File: src/rtl/enc_i2c_if.sv
`default_nettype none
// ============================================================================
// Module      : enc_i2c_if
// Description : Request/response and I2C pad signals of the enc_i2c master.
//               "slave" is the enc_i2c side; "master" is the controller side
//               that issues requests and resolves the open-drain SDA line.
// Revision    : 1.0 - initial release
// ============================================================================
interface enc_i2c_if;
  logic       iniciar;
  logic [6:0] endereco;
  logic       operacao;
  logic [7:0] dado_escrita;
  logic       sda_i;
  logic       scl;
  logic       sda_o;
  logic       ocupado;
  logic [7:0] dado_lido;
  logic       ack_erro;
  logic       concluido;

  modport slave (
    input  iniciar, endereco, operacao, dado_escrita, sda_i,
    output scl, sda_o, ocupado, dado_lido, ack_erro, concluido
  );

  modport master (
    output iniciar, endereco, operacao, dado_escrita, sda_i,
    input  scl, sda_o, ocupado, dado_lido, ack_erro, concluido
  );
endinterface
`default_nettype wire

File: src/rtl/enc_i2c.sv
`default_nettype none
// ============================================================================
// Module      : enc_i2c
// Description : Single-master I2C transaction generator. One request yields
//               START, address+R/W, ACK, one data byte (write, or read plus
//               master NACK) and STOP. Each bit is four quarters of DIV clks.
// Revision    : 1.0 - initial release
// ============================================================================
module enc_i2c #(
  parameter int DIV = 4
) (
  input wire         clk,
  input wire         reset,
  enc_i2c_if.slave   bus
);

  localparam int              c_DW       = (DIV > 1) ? $clog2(DIV) : 1;
  localparam logic [c_DW-1:0] c_DIV_LAST = c_DW'(DIV - 1);

  typedef enum logic [3:0] {
    S_OCIOSO, S_START, S_ENDERECO, S_ACK_END, S_DADO_ESC,
    S_ACK_DADO, S_DADO_LEI, S_NACK_M, S_STOP
  } state_t;

  state_t          state_q, state_d;
  logic [c_DW-1:0] div_q, div_d;
  logic [1:0]      qtr_q, qtr_d;
  logic [2:0]      bit_q, bit_d;
  logic [7:0]      addr_q, addr_d;     // {endereco, operacao}
  logic [7:0]      dado_q, dado_d;
  logic [6:0]      sh_q, sh_d;         // first seven read bits
  logic            ack_ok_q, ack_ok_d;
  logic [7:0]      lido_q, lido_d;
  logic            ack_erro_q, ack_erro_d;
  logic            ocupado_q, ocupado_d;
  logic            concluido_q, concluido_d;

  logic w_tick, w_samp, w_bit_end, w_scl, w_sda;

  // Quarter tick; the divider only runs while a transaction is active.
  assign w_tick    = (state_q != S_OCIOSO) && (div_q == c_DIV_LAST);
  assign w_samp    = w_tick && (qtr_q == 2'd2);
  assign w_bit_end = w_tick && (qtr_q == 2'd3);

  // State and datapath registers; reset aborts without a STOP.
  always_ff @(posedge clk or negedge reset) begin
    if (!reset) begin
      state_q     <= S_OCIOSO;
      div_q       <= '0;
      qtr_q       <= '0;
      bit_q       <= '0;
      addr_q      <= '0;
      dado_q      <= '0;
      sh_q        <= '0;
      ack_ok_q    <= 1'b0;
      lido_q      <= '0;
      ack_erro_q  <= 1'b0;
      ocupado_q   <= 1'b0;
      concluido_q <= 1'b0;
    end else begin
      state_q     <= state_d;
      div_q       <= div_d;
      qtr_q       <= qtr_d;
      bit_q       <= bit_d;
      addr_q      <= addr_d;
      dado_q      <= dado_d;
      sh_q        <= sh_d;
      ack_ok_q    <= ack_ok_d;
      lido_q      <= lido_d;
      ack_erro_q  <= ack_erro_d;
      ocupado_q   <= ocupado_d;
      concluido_q <= concluido_d;
    end
  end

  // Next-state: timing counters, bus sampling and phase sequencing.
  always_comb begin
    state_d     = state_q;
    div_d       = div_q;
    qtr_d       = qtr_q;
    bit_d       = bit_q;
    addr_d      = addr_q;
    dado_d      = dado_q;
    sh_d        = sh_q;
    ack_ok_d    = ack_ok_q;
    lido_d      = lido_q;
    ack_erro_d  = ack_erro_q;
    ocupado_d   = ocupado_q;
    concluido_d = 1'b0;

    if (state_q != S_OCIOSO) begin
      div_d = w_tick ? '0 : div_q + c_DW'(1);
      if (w_tick) qtr_d = qtr_q + 2'd1;
    end

    // SDA is sampled at the end of Q2; anything but a clean 0 is a NACK.
    if (w_samp) begin
      if (bus.sda_i == 1'b0) ack_ok_d = 1'b1;
      else                   ack_ok_d = 1'b0;
      sh_d = {sh_q[5:0], bus.sda_i};
    end

    case (state_q)
      S_OCIOSO: begin
        if (bus.iniciar) begin
          addr_d     = {bus.endereco, bus.operacao};
          dado_d     = bus.dado_escrita;
          ack_erro_d = 1'b0;
          ocupado_d  = 1'b1;
          state_d    = S_START;
        end
      end
      S_START: begin
        if (w_tick && (qtr_q == 2'd1)) begin
          qtr_d   = 2'd0;
          state_d = S_ENDERECO;
        end
      end
      S_ENDERECO: begin
        if (w_bit_end) begin
          bit_d = bit_q + 3'd1;
          if (bit_q == 3'd7) state_d = S_ACK_END;
        end
      end
      S_ACK_END: begin
        if (w_bit_end) begin
          if (!ack_ok_q) begin
            ack_erro_d = 1'b1;
            state_d    = S_STOP;
          end else if (addr_q[0]) begin
            state_d = S_DADO_LEI;
          end else begin
            state_d = S_DADO_ESC;
          end
        end
      end
      S_DADO_ESC: begin
        if (w_bit_end) begin
          bit_d = bit_q + 3'd1;
          if (bit_q == 3'd7) state_d = S_ACK_DADO;
        end
      end
      S_ACK_DADO: begin
        if (w_bit_end) begin
          if (!ack_ok_q) ack_erro_d = 1'b1;
          state_d = S_STOP;
        end
      end
      S_DADO_LEI: begin
        // The output byte is published only once all eight bits are in.
        if (w_samp && (bit_q == 3'd7)) lido_d = {sh_q, bus.sda_i};
        if (w_bit_end) begin
          bit_d = bit_q + 3'd1;
          if (bit_q == 3'd7) state_d = S_NACK_M;
        end
      end
      S_NACK_M: begin
        if (w_bit_end) state_d = S_STOP;
      end
      S_STOP: begin
        if (w_bit_end) begin
          ocupado_d   = 1'b0;
          concluido_d = 1'b1;
          state_d     = S_OCIOSO;
        end
      end
      default: state_d = S_OCIOSO;
    endcase
  end

  // Pad levels: SCL low in Q0/Q1, SDA only moves at bit boundaries except
  // for the START/STOP edges which happen while SCL is high.
  always_comb begin
    w_scl = 1'b1;
    w_sda = 1'b1;
    case (state_q)
      S_START: w_sda = 1'b0;
      S_ENDERECO: begin
        w_scl = qtr_q[1];
        w_sda = addr_q[~bit_q];
      end
      S_DADO_ESC: begin
        w_scl = qtr_q[1];
        w_sda = dado_q[~bit_q];
      end
      S_ACK_END, S_ACK_DADO, S_DADO_LEI, S_NACK_M: w_scl = qtr_q[1];
      S_STOP: begin
        w_scl = qtr_q[1];
        w_sda = (qtr_q == 2'd3);
      end
      default: ;
    endcase
  end

  assign bus.scl       = w_scl;
  assign bus.sda_o     = w_sda;
  assign bus.ocupado   = ocupado_q;
  assign bus.dado_lido = lido_q;
  assign bus.ack_erro  = ack_erro_q;
  assign bus.concluido = concluido_q;

endmodule
`default_nettype wire

File: src/flat_wrapper.sv
// flat-port wrapper written by rule: the top's interface ports become plain ports
module enc_i2c_flat 
#(
  parameter int DIV = 4
)
  (clk, reset, bus_iniciar, bus_endereco, bus_operacao, bus_dado_escrita, bus_sda_i, bus_scl, bus_sda_o, bus_ocupado, bus_dado_lido, bus_ack_erro, bus_concluido);
  enc_i2c_if bus_i ();
  input wire clk;
  input wire reset;
  input wire logic [$bits(bus_i.iniciar)-1:0] bus_iniciar;
  input wire logic [$bits(bus_i.endereco)-1:0] bus_endereco;
  input wire logic [$bits(bus_i.operacao)-1:0] bus_operacao;
  input wire logic [$bits(bus_i.dado_escrita)-1:0] bus_dado_escrita;
  input wire logic [$bits(bus_i.sda_i)-1:0] bus_sda_i;
  output wire logic [$bits(bus_i.scl)-1:0] bus_scl;
  output wire logic [$bits(bus_i.sda_o)-1:0] bus_sda_o;
  output wire logic [$bits(bus_i.ocupado)-1:0] bus_ocupado;
  output wire logic [$bits(bus_i.dado_lido)-1:0] bus_dado_lido;
  output wire logic [$bits(bus_i.ack_erro)-1:0] bus_ack_erro;
  output wire logic [$bits(bus_i.concluido)-1:0] bus_concluido;
  assign bus_i.iniciar = bus_iniciar;
  assign bus_i.endereco = bus_endereco;
  assign bus_i.operacao = bus_operacao;
  assign bus_i.dado_escrita = bus_dado_escrita;
  assign bus_i.sda_i = bus_sda_i;
  assign bus_scl = bus_i.scl;
  assign bus_sda_o = bus_i.sda_o;
  assign bus_ocupado = bus_i.ocupado;
  assign bus_dado_lido = bus_i.dado_lido;
  assign bus_ack_erro = bus_i.ack_erro;
  assign bus_concluido = bus_i.concluido;
  enc_i2c #(.DIV(DIV)) u_core (.clk(clk), .reset(reset), .bus(bus_i));
endmodule
File: config.mk
export PLATFORM = asap7
export DESIGN_NAME = enc_i2c_flat
export DESIGN_NICKNAME = d
export VERILOG_FILES = /design/src/rtl/enc_i2c_if.sv /design/src/rtl/enc_i2c.sv /design/src/flat_wrapper.sv
export SDC_FILE = /design/constraint.sdc
export NUM_CORES = 1
export LEC_CHECK = 0
export ABC_AREA = 1
export ABC_CLOCK_PERIOD_IN_PS = 185
export BUFFER_PORTS_ARGS = -buffer_cell BUFx2_ASAP7_75t_R
export CAP_MARGIN = 30
export CORE_ASPECT_RATIO = 0.6
export CORE_MARGIN = 1.5
export CORE_UTILIZATION = 40
export CORNER = BC
export DETAILED_ROUTE_END_ITERATION = 10
export PLACE_DENSITY = 0.72
export SYNTH_ARGS = -nofsm -noshare
export SYNTH_HDL_FRONTEND = slang
export SYNTH_SLANG_ARGS = --single-unit
export TNS_END_PERCENT = 100
File: constraint.sdc
# times in ps, capacitances in fF
create_clock -name clk -period 185 [get_ports clk]
set_input_delay 0 -clock clk [delete_from_list [all_inputs] [get_ports clk]]
set_output_delay 0 -clock clk [all_outputs]
set_load 10 [all_outputs]
==> metrics, run 1 <==
Pwr per Cell Area 45800 nW/um^2; end of the worst register-to-register path u_core.state_q[1]$_DFFE_PN0P_; starting utilization of the core area 41.1%; placement-stage worst setup slack -6.29 ps; via density per instance just under 6; max-cap viol count 0; Worst Setup Slack, final -32.8 ps; clk sinks 46; Final Slew Violations 0; number of distinct standard cells referenced by the synthesized netlist 29; Sequential Area 17.4 sq um; sort of element at the end of the critical path output port; DRC viols 0; Total Power Consumption 0.00243 W; worst clock skew 2.35 ps; pin count of the biggest net entering global routing 36; required time at the worst-slack endpoint 185 ps; residual overflow from global routing 0; count of pins on the block boundary 33; library cell with the largest summed area after synthesis DFFASRHQNx1_ASAP7_75t_R; achievable clock frequency 4590 MHz; total number of yosys warnings 1; total number of vias 2854; number of inserted diodes 0; Synth Cell Area between 30 and 40 sq um; global placer's final weighted congestion 0.549; CTS root buffer BUFx4_ASAP7_75t_R; violated checks negative hold slack, negative setup slack; floorplan die height around 10 um; static leakage a little over 30 nW; length in cells of the worst reg-to-reg path 10; vias in the first global route about 2700; Hold Path Class input port to asynchronous set/reset pin; synthesis-to-layout area growth 42.4%; CORE AREA 90.5 sq um; clock tree from TritonCTS done; Final setup viols 23; fill count 461; share of synthesized registers carrying an async set or reset 100%; Bufs on Longest Clock Path 2; Post-synth top cells NAND2x1_ASAP7_75t_R (47), DFFASRHQNx1_ASAP7_75t_R (46), INVx1_ASAP7_75t_R (34); die boundary width approximately 15 um; Period minus WS final 218 ps; leading cell types by total area after synthesis DFFASRHQNx1_ASAP7_75t_R (47%), NAND2x1_ASAP7_75t_R (11%), OA21x2_ASAP7_75t_R (7.4%), OAI21x1_ASAP7_75t_R (5.6%), NOR2x1_ASAP7_75t_R (4.9%); Slew Limit Headroom 61.4%; Setup CP Type register to output port; Routed Antenna Nets 0; clock transition at the registers of the reported paths 19 ps; total of buffers placed on input and output ports 32; global-route wire length before repair ~1200 um; share of synthesized area occupied by flip-flops and latches 46.9%; post-detailed-routing wire length 759 um; Post-Route Hold Slack -2.89 ps; crit-path max FO 5; Final Net Count 453; Synth top area share around 47%; count of standard-cell rows 27; H-tree level count 2; beginning of the worst register-to-register path u_core.state_q[2]$_DFFE_PN0P_; worst vdd ir 0.0125 V; iteration count of the initial detailed-routing pass 3; area of the multi-input gates 18.0 sq um; clock latency on the worst-skew pair 43 ps; final hold violation count 2; run status finished, violations left; global routing usage summed across all routing layers 5.78%; most instantiated flip-flop cell in the synthesis netlist DFFASRHQNx1_ASAP7_75t_R; slack of the worst reg-to-reg path -15 ps; number of standard cells after synthesis 259; arrival time worst endpoint between 200 and 250 ps; register bit count reported by yosys 46; fraction of final layout cells sized beyond drive strength 1 ~47%; transition at the pin with the smallest max-transition slack 124 ps; kind of launch point of the worst setup path register; mean routed wirelength per cell 1.56 um; final cycle utilization of the critical path 118%; overall die area 162 sq um; mean cell area of the mapped netlist 0.144 sq um; Inserted Clock Buffers 5; half-perimeter wire length of the detailed placement result 514 um; dominant cell by count in the synthesized netlist NAND2x1_ASAP7_75t_R; drt first-iter violations 43; setup repair after global routing missed its margin yes
-- area by class of cell --
cell class / count / share of cell area, %
clock buffers: 8 / 1.87
well taps: 54 / 2.97
inverters: 39 / 3.50
repair buffers: 130 / 20.9
tie cells: 46 / 3.80
multi-input cells: 165 / 34.0
flip-flops and latches: 46 / 32.9
-- per-layer routing --
metal / wire (um) / share of wire, % / vias up / track usage, %
M1: - / - / 1120 / -
M2: 312 / 41 / 1557 / 14.2
M3: 357 / 47 / 148 / 10.8
M4: 60 / 7.9 / 29 / 1.43
M5: 29 / 3.8 / 0 / 1.77
M6: 0 / 0 / 0 / 0
M7: 0 / 0 / - / 0
-- worst max-delay path, stage by stage (launching register included) --
cell	delay (ps)
DFFASRHQNx1_ASAP7_75t_R	46
BUFx6f_ASAP7_75t_R	18
NAND2x2_ASAP7_75t_R	11
BUFx3_ASAP7_75t_R	15
NOR2x1_ASAP7_75t_R	8
NAND2x1_ASAP7_75t_R	13
NAND2x1_ASAP7_75t_R	10
OAI22x1_ASAP7_75t_R	12
AOI21x1_ASAP7_75t_R	10
NAND2x1_ASAP7_75t_R	11
BUFx6f_ASAP7_75t_R	17
-- power by group --
group	internal [W]	total, W	leakage [nW]	switching, W
sequential	0.000541	0.000674	5.23	0.000132
combinational	0.000710	0.00150	24.6	0.000793
clock	0.000132	0.000251	0.805	0.000118
total	0.00138	0.00243	30.7	0.00104
-- repair_timing --
item	4_1_cts	5_1_grt
gates cloned	1	0
setup buffers	14	3
endpoints found under the setup margin	13	40
endpoints found under the hold margin	67	0
hold buffers	56	0
gates resized for setup	19	19
pin swaps	9	9
-- placed cells by master (no fill, tap or decap), drive strengths merged, types with 4 or more instances in the layout --
cell type  instances
INV               39
AND2               4
TIEHI             46
NAND3              4
NOR2              22
BUF              138
NAND2             51
XOR2               4
OAI21             18
DFFASRHQN         46
AO21              14
OA21              27
AND3               4
AOI21              9
-- stage by stage --
step	utilization, %	instances	TNS (ps)	area, sq um
after floorplan	-	304	0	39.2
after global placement	49.2	407	-14.2	44.5
after detailed placement	49.2	407	-23.7	44.5
after CTS	56.9	485	-118	51.5
after global routing	58.5	488	-321	52.9
final	58.5	488	-210	52.9
-- registers in the layout (all words and copies together) (netlist names) --
register	flops
u_core.addr_q	8
u_core.bus.dado_lido	8
u_core.dado_q	8
u_core.sh_q	7
u_core.state_q	4
u_core.bit_q	3
u_core.div_q	2
u_core.qtr_q	2
u_core.ack_ok_q	1
u_core.bus.ack_erro	1
u_core.bus.concluido	1
u_core.bus.ocupado	1
-- how the worst max path moves through the flow --
stage	from	endpoint	slack, ps	cells past startpoint
finish	u_core.state_q[3]$_DFFE_PN0P_	bus_sda_o	-33	10
global placement	u_core.state_q[3]$_DFFE_PN0P_	u_core.state_q[0]$_DFFE_PN0P_	-4	7
detailed placement	u_core.state_q[3]$_DFFE_PN0P_	u_core.state_q[1]$_DFFE_PN0P_	-6	7
global route	u_core.state_q[3]$_DFFE_PN0P_	bus_sda_o	-38	10
CTS	u_core.state_q[3]$_DFFE_PN0P_	bus_sda_o	-28	10
floorplan	u_core.state_q[1]$_DFFE_PN0P_	u_core.state_q[1]$_DFFE_PN0P_	0.3	7
-- cell families after synthesis --
logic type | after synthesis | share of synthesized area [%]
compound gates | 72 | 20.7
buf+inv | 47 | 7.49
other cells | 1 | 0.118
flops | 46 | 46.9
simple gates | 89 | 23.1
xor+xnor | 4 | 1.73
Note: power is estimated with default switching activity, not from simulation.
==> run 2, diff against run 1 <==
--- a/config.mk
+++ b/config.mk
@@ -5,11 +5,11 @@
 export SDC_FILE = /design/constraint.sdc
 export NUM_CORES = 1
 export LEC_CHECK = 0
-export ABC_AREA = 1
+export ABC_AREA = 0
 export ABC_CLOCK_PERIOD_IN_PS = 185
 export BUFFER_PORTS_ARGS = -buffer_cell BUFx2_ASAP7_75t_R
 export CAP_MARGIN = 30
-export CORE_ASPECT_RATIO = 0.6
+export CORE_ASPECT_RATIO = 1.25
 export CORE_MARGIN = 1.5
 export CORE_UTILIZATION = 40
 export CORNER = BC
@@ -18,4 +18,4 @@
 export SYNTH_ARGS = -nofsm -noshare
 export SYNTH_HDL_FRONTEND = slang
 export SYNTH_SLANG_ARGS = --single-unit
-export TNS_END_PERCENT = 100
+export TNS_END_PERCENT = 30
==> metrics, run 2 <==
H-tree level count 2 (unchanged); iteration count of the initial detailed-routing pass 2 (-1); Bufs on Longest Clock Path 2 (unchanged); length in cells of the worst reg-to-reg path 5 (-5); Worst Setup Slack, final -40.3 ps (-7.53 ps); run status finished, violations left; Routed Antenna Nets 0 (unchanged); Sw Ratio 39.6% (-3.3 points); pin count of the biggest net entering global routing 27 (-25%); mean cell area of the mapped netlist 0.145 sq um (+0.74%); cell-internal power 0.00122 W (-12%); final hold violation count 2 (unchanged); total number of yosys warnings 1 (unchanged); Setup CP Type register to output port; uppermost layer routed M5; share of synthesized area occupied by flip-flops and latches 49.2% (+2.3 points); worst clock skew 4.41 ps (+2.06 ps); share of total power in sequential cells 32.6% (+4.8 points); floorplan die height 13.5 um (+29%); CORE AREA 85.9 sq um (-5.2%); max-cap viol count 0 (unchanged); share of synthesized registers carrying an async set or reset 100% (unchanged); clock tree from TritonCTS done; residual overflow from global routing 0 (unchanged); drt first-iter violations 44 (+2.3%); Hold Path Class input port to asynchronous set/reset pin; starting utilization of the core area 41.3% (+0.19 points); commonest cells after routing, fill and taps aside BUFx2_ASAP7_75t_R (98), DFFASRHQNx1_ASAP7_75t_R (46), TIEHIx1_ASAP7_75t_R (46); Slew Limit Headroom 72.3% (+11 points); violated checks negative hold slack, negative setup slack; Post-synth top cells DFFASRHQNx1_ASAP7_75t_R (46), INVx1_ASAP7_75t_R (31), AO21x1_ASAP7_75t_R (22); routed length on M2 244 um (-22%); number of distinct standard cells referenced by the synthesized netlist 28 (-3.4%); global routing usage summed across all routing layers 5.72% (-0.059 points); Post-Route Hold Slack -0.324 ps (+2.56 ps); kind of launch point of the worst setup path register; DRC viols 0 (unchanged); fraction of power consumed by the clock network 8.7% (-1.6 points); final cycle utilization of the critical path 122% (+4.1 points); crit-path max FO 17 (+12); fraction of final layout cells sized beyond drive strength 1 44.5% (-2.1 points); setup repair after global routing missed its margin yes; Final Net Count 426 (-6.0%); Comb power frac 58.7% (-3.2 points); static leakage 25.4 nW (-17%); slack of the worst reg-to-reg path -6 ps (+9 ps); number of standard cells after synthesis 245 (-5.4%); synthesis-to-layout area growth 38.4%; Final setup viols 7 (-70%); clock transition at the registers of the reported paths 32 ps (+13 ps); Synth top area share 49.2% (+2.3 points); CTS root buffer BUFx2_ASAP7_75t_R; post-detailed-routing wire length 713 um (-6.1%); dominant cell by count in the synthesized netlist DFFASRHQNx1_ASAP7_75t_R; net switching power 0.000799 W (-23%); via density per instance 5.60 (-4.2%); transition at the pin with the smallest max-transition slack 88.7 ps (-34.9 ps); overall die area 154 sq um (-4.5%); Period minus WS final 225 ps (+7.53 ps); Pwr per Cell Area 41100 nW/um^2 (-10%); most frequent standard cell in the layout excluding fill and tap cells BUFx2_ASAP7_75t_R; total M3 wirelength after detailed routing 394 um (+10%); Inserted Clock Buffers 5 (unchanged); global-route wire length before repair 1180 um (-4.9%); mean routed wirelength per cell 1.48 um (-5.1%); achievable clock frequency 4440 MHz (-3.3%); half-perimeter wire length of the detailed placement result 504 um (-2.0%); die boundary width 11.4 um (-26%); M4 layer wire length in the routed design 58 um (-3.3%); global placer's final weighted congestion 0.507 (-7.6%); worst vdd ir 0.00874 V (-30%); leading cell types by total area after synthesis DFFASRHQNx1_ASAP7_75t_R (49%), AO21x1_ASAP7_75t_R (5.4%), NAND2x1_ASAP7_75t_R (5.2%), OA21x2_ASAP7_75t_R (4.0%), INVx1_ASAP7_75t_R (3.8%); vias in the first global route 2664 (-2.5%); clock latency on the worst-skew pair 42 ps (about the same); total number of vias 2707 (-5.2%); sort of element at the end of the critical path output port; count of standard-cell rows 38 (+41%); register bit count reported by yosys 46 (unchanged); Synth Cell Area 35.4 sq um (-4.7%); library cell with the largest summed area after synthesis DFFASRHQNx1_ASAP7_75t_R; beginning of the worst register-to-register path u_core.qtr_q[0]$_DFF_PN0_; count of pins on the block boundary 33 (unchanged); Final Slew Violations 0 (unchanged); most instantiated flip-flop cell in the synthesis netlist DFFASRHQNx1_ASAP7_75t_R; number of inserted diodes 0 (unchanged); total of buffers placed on input and output ports 32 (unchanged); required time at the worst-slack endpoint 185 ps (about the same); setup TNS -69.2 ps (+141 ps); arrival time worst endpoint 225 ps (+8 ps); clk sinks 46 (unchanged); end of the worst register-to-register path u_core.state_q[3]$_DFFE_PN0P_
==> run 2: final cells by class <==
type	instances	area [sq um]
Tap cell	76	2.22
Fill cell	436	36.8
Inverter	31	1.41
Timing Repair Buffer	124	9.97
Clock inverter	2	0.160
Tie cell	46	2.01
Multi-Input combinational cell	152	15.4
Sequential cell	46	17.4
Clock buffer	6	0.437
==> run 2: cells by family (layout without fill, tap and decap cells) <==
kind of cell	after synthesis	count (layout)	synth area share [%]
and+or+nand+nor	81	81	20.9
xor gates and xnor gates	6	6	2.72
AOI/OAI and AO/OA	65	65	19.6
buffers and inverters	46	163	7.37
other	1	46	0.123
DFF	46	46	49.2
==> run 2: worst max-delay path by stage <==
stage / start / to / slack [ps] / cells past startpoint
floorplan: u_core.state_q[3]$_DFFE_PN0P_ / u_core.bit_q[2]$_DFFE_PN0P_ / -20 / 7
CTS: u_core.bit_q[0]$_DFFE_PN0P_ / bus_sda_o / -39 / 7
global placement: u_core.state_q[2]$_DFFE_PN0P_ / bus_sda_o / -0.9 / 7
finish: u_core.bit_q[0]$_DFFE_PN0P_ / bus_sda_o / -40 / 7
detailed placement: u_core.state_q[2]$_DFFE_PN0P_ / bus_sda_o / -2 / 7
global route: u_core.bit_q[0]$_DFFE_PN0P_ / bus_sda_o / -47 / 7
==> run 2: what timing repair did <==
| action | CTS | global route |
|---|---|---|
| hold buffers | 62 | 0 |
| hold endpoints to repair | 65 | 0 |
| setup buffers | 3 | 1 |
| setup endpoints to repair | 4 | 31 |
| pin swaps | 9 | 5 |
| gates resized for setup | 9 | 8 |
==> run 2: critical path, stage by stage, from the launching register on <==
cell	delay (ps)
DFFASRHQNx1_ASAP7_75t_R	50
BUFx6f_ASAP7_75t_R	20
NAND2x1_ASAP7_75t_R	7
OA211x2_ASAP7_75t_R	27
OR3x1_ASAP7_75t_R	20
AND3x1_ASAP7_75t_R	12
AO221x1_ASAP7_75t_R	24
BUFx6f_ASAP7_75t_R	18
==> run 2: power groups by stage <==
stage / clock network, W / registers [W] / logic, W
floorplan: 0 / 0.000665 / 0.000853
global placement: 0 / 0.000669 / 0.00104
detailed placement: 0 / 0.000672 / 0.00105
CTS: 0.000178 / 0.000658 / 0.00117
global route: 0.000188 / 0.000668 / 0.00123
finish: 0.000175 / 0.000658 / 0.00118
==> run 2: stage by stage <==
step	instances	worst slack, ps	util (%)	power [W]	cell area, sq um
after floorplan	290	-19.7	-	0.00152	37.5
after global placement	409	-0.925	50.2	0.00170	43.1
after detailed placement	409	-2.13	50.2	0.00172	43.1
after CTS	482	-39.3	56.7	0.00200	48.7
after global routing	483	-47.2	57.1	0.00208	49.0
final	483	-40.3	57.1	0.00202	49.0
==> run 2: metal layers <==
metal	vias to the layer above	global-route usage [%]
M3	118	13.3
M5	0	1.31
M6	0	0
M7	-	0
M4	13	1.95
M1	1096	-
M2	1480	11.0
==> run 3, diff against run 2 <==
--- a/config.mk
+++ b/config.mk
@@ -14,6 +14,8 @@
 export CORE_UTILIZATION = 40
 export CORNER = BC
 export DETAILED_ROUTE_END_ITERATION = 10
+export GPL_TIMING_DRIVEN = 0
+export MAX_ROUTING_LAYER = M5
 export PLACE_DENSITY = 0.72
 export SYNTH_ARGS = -nofsm -noshare
 export SYNTH_HDL_FRONTEND = slang
==> metrics, run 3 (synthesis results as in run 2) <==
run status finished, violations left; violated checks negative setup slack; slack of the worst reg-to-reg path -16 ps (-10 ps); overall die area 154 sq um (unchanged); pin count of the biggest net entering global routing 29 (+7.4%); Routed Antenna Nets 0 (unchanged); crit-path max FO 7 (-10); DRC viols 0 (unchanged); H-tree level count 2 (unchanged); setup repair after global routing missed its margin yes; synthesis-to-layout area growth 39.1%; final cycle utilization of the critical path 121% (-0.48 points); Final setup viols 20 (+13); Setup CP Type register to output port; Crit. Startpoint u_core.state_q[2]$_DFFE_PN0P_; Worst Setup Slack, final -39.4 ps (+0.887 ps); total M3 wirelength after detailed routing 396 um (+0.51%); Total Power Consumption 0.00200 W (-0.77%); clock tree from TritonCTS done; most frequent standard cell in the layout excluding fill and tap cells BUFx2_ASAP7_75t_R; length in cells of the worst reg-to-reg path 7 (+2); Pwr per Cell Area 40600 nW/um^2 (-1.3%); global-route wire length before repair 1200 um (+2.2%); drt first-iter violations 69 (+57%); static leakage 26.1 nW (+2.7%); fraction of M3 tracks used by global routing 13.4% (+0.099 points); Inserted Clock Buffers 5 (unchanged); starting utilization of the core area 41.3% (unchanged); worst vdd ir 0.00899 V (+2.9%); fraction of final layout cells sized beyond drive strength 1 44.9% (+0.39 points); Slew Limit Headroom 70.1% (-2.2 points); global placer's final weighted congestion 0.517 (+1.9%); arrival time worst endpoint 224 ps (about the same); total of buffers placed on input and output ports 31 (-3.1%); global routing usage summed across all routing layers 7.58% (+1.9 points); floorplan die height 13.5 um (unchanged); achievable clock frequency 4460 MHz (+0.40%); beginning of the worst register-to-register path u_core.state_q[1]$_DFFE_PN0P_; worst clock skew 4.61 ps (+0.196 ps); residual overflow from global routing 0 (unchanged); number of inserted diodes 0 (unchanged); required time at the worst-slack endpoint 185 ps (about the same); clk sinks 46 (unchanged); M4 GRT Util 1.72% (-0.23 points); Post-Route Hold Slack 3.22 ps (+3.54 ps); count of standard-cell rows 38 (unchanged); clock transition at the registers of the reported paths 27 ps (-5 ps); CTS root buffer BUFx2_ASAP7_75t_R; routed length on M2 250 um (+2.5%); transition at the pin with the smallest max-transition slack 95.6 ps (+6.96 ps); M2 demand-to-capacity share in global routing 11.4% (+0.43 points); final hold violation count 0 (-2); die boundary width 11.4 um (unchanged); CORE AREA 85.9 sq um (unchanged); vias in the first global route 2702 (+1.4%); Bufs on Longest Clock Path 2 (unchanged); commonest cells after routing, fill and taps aside BUFx2_ASAP7_75t_R (93), DFFASRHQNx1_ASAP7_75t_R (46), TIEHIx1_ASAP7_75t_R (46); kind of launch point of the worst setup path register; routing layer with the top usage in global route M3; Hold Path Class input port to asynchronous set/reset pin; M4 layer wire length in the routed design 54 um (-6.9%); total number of vias 2717 (+0.37%); Final Slew Violations 0 (unchanged); mean routed wirelength per cell 1.50 um (+1.8%); post-detailed-routing wire length 714 um (+0.14%); end of the worst register-to-register path u_core.state_q[2]$_DFFE_PN0P_; count of pins on the block boundary 33 (unchanged); Period minus WS final 224 ps (-0.887 ps); Final Net Count 419 (-1.6%); clock latency on the worst-skew pair 41 ps (about the same); setup TNS -181 ps (-112 ps); crit path to bus_sda_o; via density per instance 5.72 (+2.1%); sort of element at the end of the critical path output port; iteration count of the initial detailed-routing pass 4 (+2); max-cap viol count 0 (unchanged); half-perimeter wire length of the detailed placement result 482 um (-4.3%)
## run 3: cell types whose count changed in the layout (fill, tap and decap cells not counted), sizes merged
cell	delta
BUF	-7
INV	-1
## run 3: report_power, final
group / internal [W] / leakage [nW] / switching (W)
logic: 0.000598 / 20.5 / 0.000546
clock network: 0.0000642 / 0.419 / 0.000117
registers: 0.000542 / 5.16 / 0.000133
## run 3: per-stage QoR
step           util [%]  cells  setup WS, ps  area (sq um)
6_report           57.4    475         -39.4          49.3
5_1_grt            57.4    475         -49.3          49.3
4_1_cts            56.3    470         -39.3          48.4
3_5_place_dp       48.9    397         -33.1          42.0
3_3_place_gp       48.9    397         -33.1          42.0
2_1_floorplan         -    290         -19.7          37.5
## run 3: worst max-delay path, cell delays in order (launching register included)
cell and delay, ps:
DFFASRHQNx1_ASAP7_75t_R 54, INVx2_ASAP7_75t_R 16, OR3x1_ASAP7_75t_R 22, OA211x2_ASAP7_75t_R 26
OR3x1_ASAP7_75t_R 21, AO221x1_ASAP7_75t_R 26, BUFx6f_ASAP7_75t_R 18
## run 3: layout make-up
class | instances | area (sq um)
buffer | 12 | 1.66
clock buffer | 6 | 0.539
clock inverter | 1 | 0.0729
fill | 455 | 36.6
inverter | 31 | 1.40
multi-input combinational | 152 | 15.7
sequential | 46 | 17.4
tap | 76 | 2.22
tie | 46 | 2.01
timing repair buffer | 105 | 8.22
## run 3: timing repair
| action | in CTS | in global routing |
|---|---|---|
| setup endpoints to repair | 36 | 31 |
| hold buffers | 54 | 3 |
| pin swaps | 14 | 10 |
| resized for setup | 25 | 14 |
| endpoints found under the hold margin | 65 | 3 |
| setup buffers | 11 | 3 |
| gates cloned | 3 | 0 |
## run 3: how the worst min path moves through the flow
stage | start | to | cells past startpoint
2_1_floorplan | reset | u_core.ack_ok_q$_DFFE_PN0P_ | 0
3_3_place_gp | bus_endereco[0] | u_core.addr_q[1]$_DFFE_PN0P_ | 2
3_5_place_dp | bus_dado_escrita[3] | u_core.dado_q[3]$_DFFE_PN0P_ | 2
4_1_cts | bus_dado_escrita[4] | u_core.dado_q[4]$_DFFE_PN0P_ | 5
5_1_grt | bus_endereco[6] | u_core.addr_q[7]$_DFFE_PN0P_ | 5
6_report | reset | u_core.state_q[2]$_DFFE_PN0P_ | 4
## run 3: layer usage
| metal | part of all wire (%) | vias up |
|---|---|---|
| M4 | 7.6 | 15 |
| M1 | - | 1080 |
| M6 | 0 | 0 |
| M3 | 55 | 116 |
| M2 | 35 | 1506 |
| M7 | 0 | - |
| M5 | 1.8 | 0 |
